==> config.mk <==
export PLATFORM = asap7
export DESIGN_NAME = apb_slv_regfile
export DESIGN_NICKNAME = d
export VERILOG_FILES = /design/src/rtl/apb_slv_pkg.sv /design/src/rtl/apb_slv_regbank.sv /design/src/rtl/apb_slv_regfile.sv
export SDC_FILE = /design/constraint.sdc
export NUM_CORES = 2
export LEC_CHECK = 0
export ABC_AREA = 1
export BUFFER_PORTS_ARGS = -buffer_cell BUFx2_ASAP7_75t_R
export CORE_ASPECT_RATIO = 1.75
export CORE_MARGIN = 1.2
export CORE_UTILIZATION = 57
export CORNER = TC
export DETAILED_ROUTE_END_ITERATION = 12
export GPL_TIMING_DRIVEN = 1
export PLACE_DENSITY = 0.75
export SLEW_MARGIN = 20
export SYNTH_ARGS = -nofsm -noshare
export SYNTH_HDL_FRONTEND = slang
export SYNTH_SLANG_ARGS = --single-unit
==> constraint.sdc <==
# times in ps, capacitances in fF
create_clock -name PCLK -period 335 [get_ports PCLK]
set_input_delay 67 -clock PCLK [delete_from_list [all_inputs] [get_ports PCLK]]
set_output_delay 67 -clock PCLK [all_outputs]
set_load 2 [all_outputs]
==> src/rtl/apb_slv_pkg.sv <==
// Shared types and width helpers for the APB slave register file.
package apb_slv_pkg;

  typedef enum logic {
    IDLE,
    ACCESS
  } state_e;

  typedef enum logic [1:0] {
    ERR_NONE,
    ERR_ALIGN,
    ERR_RANGE,
    ERR_RO
  } err_e;

  function automatic int unsigned strb_width(input int unsigned data_width);
    return data_width / 8;
  endfunction

  function automatic int unsigned off_bits(input int unsigned data_width);
    return $clog2(data_width / 8);
  endfunction

  localparam int unsigned DEF_DATA_WIDTH = 32;
  localparam int unsigned DEF_ADDR_WIDTH = 8;
  localparam int unsigned DEF_STRB_WIDTH = strb_width(DEF_DATA_WIDTH);
  localparam int unsigned DEF_OFF_BITS   = off_bits(DEF_DATA_WIDTH);

endpackage

==> src/rtl/apb_slv_regbank.sv <==
// Word storage with per-byte-lane write enables, synchronous clear and a
// combinational read port.
module apb_slv_regbank #(
  parameter int unsigned DATA_WIDTH = 32,
  parameter int unsigned DEPTH      = 32,
  parameter int unsigned IDX_W      = 5
) (
  input  logic                    clk,
  input  logic                    clr,
  input  logic [DATA_WIDTH/8-1:0] wr_lanes,
  input  logic [IDX_W-1:0]        wr_idx,
  input  logic [DATA_WIDTH-1:0]   wr_data,
  input  logic [IDX_W-1:0]        rd_idx,
  output logic [DATA_WIDTH-1:0]   rd_data
);

  localparam int unsigned LANES = DATA_WIDTH / 8;

  logic [DATA_WIDTH-1:0] mem [DEPTH];

  always_ff @(posedge clk) begin
    if (clr) begin
      for (int w = 0; w < int'(DEPTH); w++) begin
        mem[w] <= '0;
      end
    end else begin
      for (int w = 0; w < int'(DEPTH); w++) begin
        for (int b = 0; b < int'(LANES); b++) begin
          if (wr_lanes[b] && (wr_idx == IDX_W'(w))) begin
            mem[w][b*8 +: 8] <= wr_data[b*8 +: 8];
          end
        end
      end
    end
  end

  assign rd_data = mem[rd_idx];

endmodule

==> src/rtl/apb_slv_regfile.sv <==
// APB4 slave register file: FSM, error decode and optional wait counter.
// Wait states are built only when APB_SLV_WAIT_STATES_EN is defined.
//
// state  | meaning
// IDLE   | waiting for a setup phase (PSELx=1, PENABLE=0)
// ACCESS | transfer latched; counting wait states, then completing
module apb_slv_regfile
  import apb_slv_pkg::*;
#(
  parameter int unsigned DATA_WIDTH  = DEF_DATA_WIDTH,
  parameter int unsigned ADDR_WIDTH  = DEF_ADDR_WIDTH,
  parameter int unsigned DEPTH       = 32,
  parameter int unsigned RO_BASE     = 24,
  parameter int unsigned WAIT_CYCLES = 2
) (
  input  logic                    PCLK,
  input  logic                    PRESET,
  input  logic                    PSELx,
  input  logic                    PENABLE,
  input  logic                    PWRITE,
  input  logic [ADDR_WIDTH-1:0]   PADDR,
  input  logic [DATA_WIDTH-1:0]   PWDATA,
  input  logic [DATA_WIDTH/8-1:0] PSTRB,
  output logic [DATA_WIDTH-1:0]   PRDATA,
  output logic                    PREADY,
  output logic                    PSLVERR
);

  localparam int unsigned STRB_W   = strb_width(DATA_WIDTH);
  localparam int unsigned OFF_BITS = off_bits(DATA_WIDTH);
  localparam int unsigned IDX_W    = (DEPTH > 1) ? $clog2(DEPTH) : 1;
  localparam logic [ADDR_WIDTH-1:0] OFF_MASK = ADDR_WIDTH'(STRB_W - 1);

  if ((DATA_WIDTH != 8) && (DATA_WIDTH != 16) && (DATA_WIDTH != 32) && (DATA_WIDTH != 64)) begin : g_bad_width
    $error("apb_slv_regfile: DATA_WIDTH must be 8, 16, 32 or 64");
  end
  if ((DEPTH * STRB_W) > (2 ** ADDR_WIDTH)) begin : g_bad_depth
    $error("apb_slv_regfile: DEPTH does not fit in the address space");
  end
  if (WAIT_CYCLES > 15) begin : g_bad_wait
    $error("apb_slv_regfile: WAIT_CYCLES must be 0..15");
  end

  state_e                state;
  logic [ADDR_WIDTH-1:0] idx_in;
  logic [ADDR_WIDTH-1:0] idx_q;
  logic                  wr_q;
  logic [DATA_WIDTH-1:0] wdata_q;
  logic [STRB_W-1:0]     strb_q;
  err_e                  err_in;
  err_e                  err_q;
  err_e                  err_sel;
  logic                  wr_sel;
  logic [DATA_WIDTH-1:0] rd_data;
  logic [DATA_WIDTH-1:0] rsp_data;
  logic                  setup;
  logic                  commit;
  logic [STRB_W-1:0]     wr_lanes;

`ifdef APB_SLV_WAIT_STATES_EN
  localparam logic [3:0] WAIT_LD = 4'(WAIT_CYCLES);
  logic [3:0] cnt;
`endif

  assign idx_in = PADDR >> OFF_BITS;
  assign setup  = PSELx && !PENABLE;

  always_comb begin
    err_in = ERR_NONE;
    if (|(PADDR & OFF_MASK)) begin
      err_in = ERR_ALIGN;
    end else if (32'(idx_in) >= DEPTH) begin
      err_in = ERR_RANGE;
    end else if (PWRITE && (32'(idx_in) >= RO_BASE)) begin
      err_in = ERR_RO;
    end
  end

  // In IDLE the response can only be for a zero-wait setup, so look at the
  // live bus; otherwise use the latched transfer.
  assign err_sel = (state == IDLE) ? err_in : err_q;
  assign wr_sel  = (state == IDLE) ? PWRITE : wr_q;

  always_comb begin
    rsp_data = '0;
    if (!wr_sel && (err_sel == ERR_NONE)) begin
      rsp_data = rd_data;
    end
  end

  assign commit   = (state == ACCESS) && PREADY && PSELx && wr_q && (err_q == ERR_NONE);
  assign wr_lanes = strb_q & {STRB_W{commit}};

  apb_slv_regbank #(
    .DATA_WIDTH (DATA_WIDTH),
    .DEPTH      (DEPTH),
    .IDX_W      (IDX_W)
  ) u_regbank (
    .clk      (PCLK),
    .clr      (PRESET),
    .wr_lanes (wr_lanes),
    .wr_idx   (IDX_W'(idx_q)),
    .wr_data  (wdata_q),
    .rd_idx   (IDX_W'((state == IDLE) ? idx_in : idx_q)),
    .rd_data  (rd_data)
  );

  always_ff @(posedge PCLK) begin
    if (PRESET) begin
      state   <= IDLE;
      PREADY  <= 1'b0;
      PSLVERR <= 1'b0;
      PRDATA  <= '0;
      idx_q   <= '0;
      wr_q    <= 1'b0;
      wdata_q <= '0;
      strb_q  <= '0;
      err_q   <= ERR_NONE;
`ifdef APB_SLV_WAIT_STATES_EN
      cnt     <= '0;
`endif
    end else begin
      case (state)
        IDLE: begin
          PREADY  <= 1'b0;
          PSLVERR <= 1'b0;
          PRDATA  <= '0;
          if (setup) begin
            state   <= ACCESS;
            idx_q   <= idx_in;
            wr_q    <= PWRITE;
            wdata_q <= PWDATA;
            strb_q  <= PSTRB;
            err_q   <= err_in;
`ifdef APB_SLV_WAIT_STATES_EN
            cnt     <= WAIT_LD;
            if (WAIT_LD == 4'd0) begin
              PREADY  <= 1'b1;
              PSLVERR <= (err_sel != ERR_NONE);
              PRDATA  <= rsp_data;
            end
`else
            PREADY  <= 1'b1;
            PSLVERR <= (err_sel != ERR_NONE);
            PRDATA  <= rsp_data;
`endif
          end
        end
        ACCESS: begin
          // Completing cycle or master abort: either way back to IDLE.
          if (!PSELx || PREADY) begin
            state   <= IDLE;
            PREADY  <= 1'b0;
            PSLVERR <= 1'b0;
            PRDATA  <= '0;
          end else begin
`ifdef APB_SLV_WAIT_STATES_EN
            cnt <= cnt - 4'd1;
            if (cnt == 4'd1) begin
              PREADY  <= 1'b1;
              PSLVERR <= (err_sel != ERR_NONE);
              PRDATA  <= rsp_data;
            end
`endif
          end
        end
        default: state <= IDLE;
      endcase
    end
  end

endmodule

==> results.json <==
{
  "outcome": "complete, but fails checks",
  "failing_checks": "setup timing",
  "synth_most_common_cell": "DFFHQNx1_ASAP7_75t_R",
  "cts-buffers-inserted": 51,
  "first_pass_iters": 6,
  "m2Wirelength_mm": 6.48,
  "worstSkewPairLatency_ps": 96,
  "initial_utilization_pct": 57.6,
  "yosys-top-cells-area": "DFFHQNx1_ASAP7_75t_R (41%), OAI21x1_ASAP7_75t_R (16%), OAI22x1_ASAP7_75t_R (11%)",
  "grt_pass1_vias": 48938,
  "timing.critical_path.cells": "BUFx6f, NAND2x2, INVx2, NOR2x2, BUFx12f, BUFx6f, BUFx12f, AO21x1, OAI21x1, NOR2x1, OAI21x1, NOR2x1, OAI21x1",
  "diodes": 0,
  "dr.max_layer_used": "M7",
  "layout.filler_cells": 6786,
  "first_iter_violations": 843,
  "start_kind": "register",
  "syn_to_final_growth_pct": 13.6,
  "post-dp-hpwl_mm": 14.9,
  "portBuffers": 82,
  "post_synth_most_frequent_cells": "DFFHQNx1_ASAP7_75t_R (1103), OAI21x1_ASAP7_75t_R (1089), NAND2x1_ASAP7_75t_R (590), OAI22x1_ASAP7_75t_R (576), BUFx2_ASAP7_75t_R (435)",
  "total_leakage_power_uw": 0.839,
  "cts.htree.levels": 2,
  "die_h_microns": 51.7,
  "netlist_area_sq_um": 790,
  "rows": 181,
  "drt-vias-per-instance": 8.44,
  "m4WireLength_mm": 2.00,
  "worst_path_most_repeated_cell": "OAI21x1_ASAP7_75t_R",
  "achievable-frequency_mhz": 2790,
  "final_period_minus_worst_setup_slack_ps": 359,
  "max_cap_viol_count": 0,
  "clock_tree_from_tritoncts": "built",
  "final_antenna_net_count": 0,
  "worst_ep_required_time_ps": 414,
  "worst-path-stages": 13,
  "final_hold_viol_count": 0,
  "arrival_ps": 437,
  "critPathMaxFanout": 22,
  "drive_gt1_share_pct": 24.6,
  "count_of_nets_after_finishing": 6083,
  "timing.critical_path.to_type": "register",
  "die_width_microns": 30.5,
  "synth-warning-count": 1,
  "grt.total_usage_pct": 15.3,
  "wl_per_cell_microns": 3.22,
  "final_routed_wirelength_across_all_metal_layers_mm": 21.0,
  "finalSetupViolCount": 835,
  "clock_sinks": 1103,
  "instances_no_fill": 6527,
  "critical_path.max_stage_delay_ps": 64,
  "area_inside_the_core_boundary_sq_um": 1370,
  "timing.final.crit_share_pct": 107,
  "reg2reg_from": "state$_SDFF_PP0_",
  "clock-root-buffer": "BUFx16f_ASAP7_75t_R",
  "dr_total_vias": 55085,
  "power-per-cell-area_nw_per_um2": 9630,
  "criticalPathCategory": "reg -> reg",
  "timing.rr.end": "PRDATA[4]$_SDFFE_PP0P_",
  "synth.ff_latch_count": 1103,
  "drc_viols": 0,
  "synth_sequential_area_ratio_pct": 40.7,
  "depth_of_the_worst_register_to_register_path": 13,
  "synth_nets": 5722,
  "worst_setup_path_startpoint": "state$_SDFF_PP0_",
  "synth_largest_type_area_fraction_pct": 40.7,
  "finalWeightedCongestion": 0.613,
  "cts_max_path_buffers": 3,
  "worstPathBufferInverterCount": 5,
  "dieArea_sq_um": 1580,
  "synth_area_per_cell_sq_um": 0.139,
  "final_max_slew_viol_count": 0,
  "ios": 83,
  "fin_skew_ps": 11.7,
  "grt_setup_unrepaired": "yes",
  "synth_flop_cell": "DFFHQNx1_ASAP7_75t_R",
  "crit_path_end": "PRDATA[4]$_SDFFE_PP0P_",
  "overflow": 0,
  "setup.reg_to_reg.worst_slack_ps": -24,
  "vdd_drop_max_uv": 6790,
  "post-synth-top-area-cell": "DFFHQNx1_ASAP7_75t_R",
  "place.detailed.instances": 6284,
  "grt_first_pass_wirelength_mm": 29.9,
  "fin_setup_tns_ps": -6789,
  "syn_inst": 5673,
  "grt_start_max_net_pins": 44,
  "m3_wirelength_mm": 11.8,
  "slew_headroom_pct": 43.7,
  "crit_slowest_cell": "DFFHQNx1_ASAP7_75t_R",
  "tightest_slew_ps": 180,
  "critPathTopFamily": "buffers and inverters",
  "async_reset_ff_share_pct": 0,
  "setup_slack_ps": -23.7,
  "worst_hold_path_type": "in -> reg",
  "clk_pin_slew_worst_setup_hold_paths_ps": 18,
  "ys_types": 36
}
[routing by layer]
| metal | up-vias | global-route usage, % |
|---|---|---|
| M5 | 11 | 3.20 |
| M2 | 31356 | 31.7 |
| M6 | 7 | 0.0274 |
| M7 | - | 0.209 |
| M4 | 344 | 2.04 |
| M1 | 20068 | - |
| M3 | 3299 | 36.3 |
[flip-flops by register name, summed over array words and instances, names as in the netlist]
signal	flops
wdata_q	32
strb_q	4
u_regbank.mem	1024
wr_q	1
PREADY	1
err_q	2
PSLVERR	1
PRDATA	32
state	1
idx_q	5
[worst reg2reg max path, stage delays in order, from the launching register on]
cell and delay, ps:
DFFHQNx1_ASAP7_75t_R 64, BUFx6f_ASAP7_75t_R 30, NAND2x2_ASAP7_75t_R 14, INVx2_ASAP7_75t_R 12
NOR2x2_ASAP7_75t_R 26, BUFx12f_ASAP7_75t_R 30, BUFx6f_ASAP7_75t_R 28, BUFx12f_ASAP7_75t_R 23
AO21x1_ASAP7_75t_R 28, OAI21x1_ASAP7_75t_R 14, NOR2x1_ASAP7_75t_R 15, OAI21x1_ASAP7_75t_R 21
NOR2x1_ASAP7_75t_R 21, OAI21x1_ASAP7_75t_R 15
[cell families (layout without fill, tap and decap cells)]
kind of cell	count (synthesis)	after routing	share of synthesized area (%)
AND/OR/NAND/NOR	1521	1522	18.2
AO/OA/AOI/OAI	2283	2283	34.5
buffers and inverters	766	1166	6.57
flip-flops	1103	1103	40.7
[placed cells by master (no fill, tap or decap), types with 53 or more instances in the layout]
| cell | Yosys | routed |
|---|---|---|
| AND3x1_ASAP7_75t_R | 65 | 65 |
| NOR2x1_ASAP7_75t_R | 333 | 329 |
| AND2x2_ASAP7_75t_R | 348 | 341 |
| AOI21x1_ASAP7_75t_R | 179 | 179 |
| BUFx24_ASAP7_75t_R | 0 | 53 |
| BUFx2_ASAP7_75t_R | 435 | 134 |
| OAI21x1_ASAP7_75t_R | 1089 | 1089 |
| AO21x1_ASAP7_75t_R | 366 | 365 |
| OAI22x1_ASAP7_75t_R | 576 | 576 |
| NAND2x2_ASAP7_75t_R | 139 | 142 |
| DFFHQNx1_ASAP7_75t_R | 1103 | 1103 |
| INVx1_ASAP7_75t_R | 258 | 254 |
| NAND2x1_ASAP7_75t_R | 590 | 587 |
| BUFx6f_ASAP7_75t_R | 8 | 306 |
| BUFx3_ASAP7_75t_R | 29 | 241 |
| BUFx12f_ASAP7_75t_R | 9 | 92 |
[worst min-delay path by stage]
stage,start,to,slack (ps),cells past startpoint
CTS,PWDATA[21],wdata_q[21]$_SDFFE_PP0P_,2,3
floorplan,u_regbank.mem[0][0]$_SDFFCE_PN0P_,u_regbank.mem[0][0]$_SDFFCE_PN0P_,49,1
detailed placement,u_regbank.mem[12][23]$_SDFFCE_PN0P_,u_regbank.mem[12][23]$_SDFFCE_PN0P_,50,1
finish,PWDATA[20],wdata_q[20]$_SDFFE_PP0P_,14,3
global route,PSTRB[0],strb_q[0]$_SDFFE_PP0P_,9,3
global placement,u_regbank.mem[15][4]$_SDFFCE_PN0P_,u_regbank.mem[15][4]$_SDFFCE_PN0P_,50,1
[cell type report]
cell class	instances	area [sq um]	area share, %
Multi-Input combinational cell	3805	418	46.5
Timing Repair Buffer	809	105	11.7
Clock buffer	81	27.5	3.06
Inverter	262	11.9	1.32
Clock inverter	12	0.875	0.0974
Timing Repair inverter	2	0.248	0.0276
Tap cell	453	13.2	1.47
Sequential cell	1103	322	35.8
[metrics by stage]
stage | hold WS [ps] | instance area, sq um | total power [uW] | worst slack (ps) | utilization (%)
floorplan | 49.0 | 790 | 5140 | 15.8 | -
global placement | 49.5 | 841 | 5440 | -23.0 | 61.2
detailed placement | 50.1 | 841 | 5440 | -23.9 | 61.2
CTS | 1.74 | 886 | 8570 | -12.9 | 64.6
global route | 8.71 | 898 | 8770 | -31.2 | 65.4
finish | 13.9 | 898 | 8650 | -23.7 | 65.4
[repair_timing]
action,in CTS,in global routing
setup buffers,21,35
pin swaps,96,192
gates resized for setup,158,111
hold buffers,46,0
cloned,21,28
setup endpoints to repair,100,1049
hold endpoints to repair,41,0
[power by group]
| part | internal [uW] | leakage, uW | switching, uW |
|---|---|---|---|
| combinational | 599 | 0.553 | 941 |
| clock | 1830 | 0.0447 | 1360 |
| sequential | 3910 | 0.241 | 11.5 |
| total | 6340 | 0.839 | 2310 |
Power figures use the tool's default switching activity.
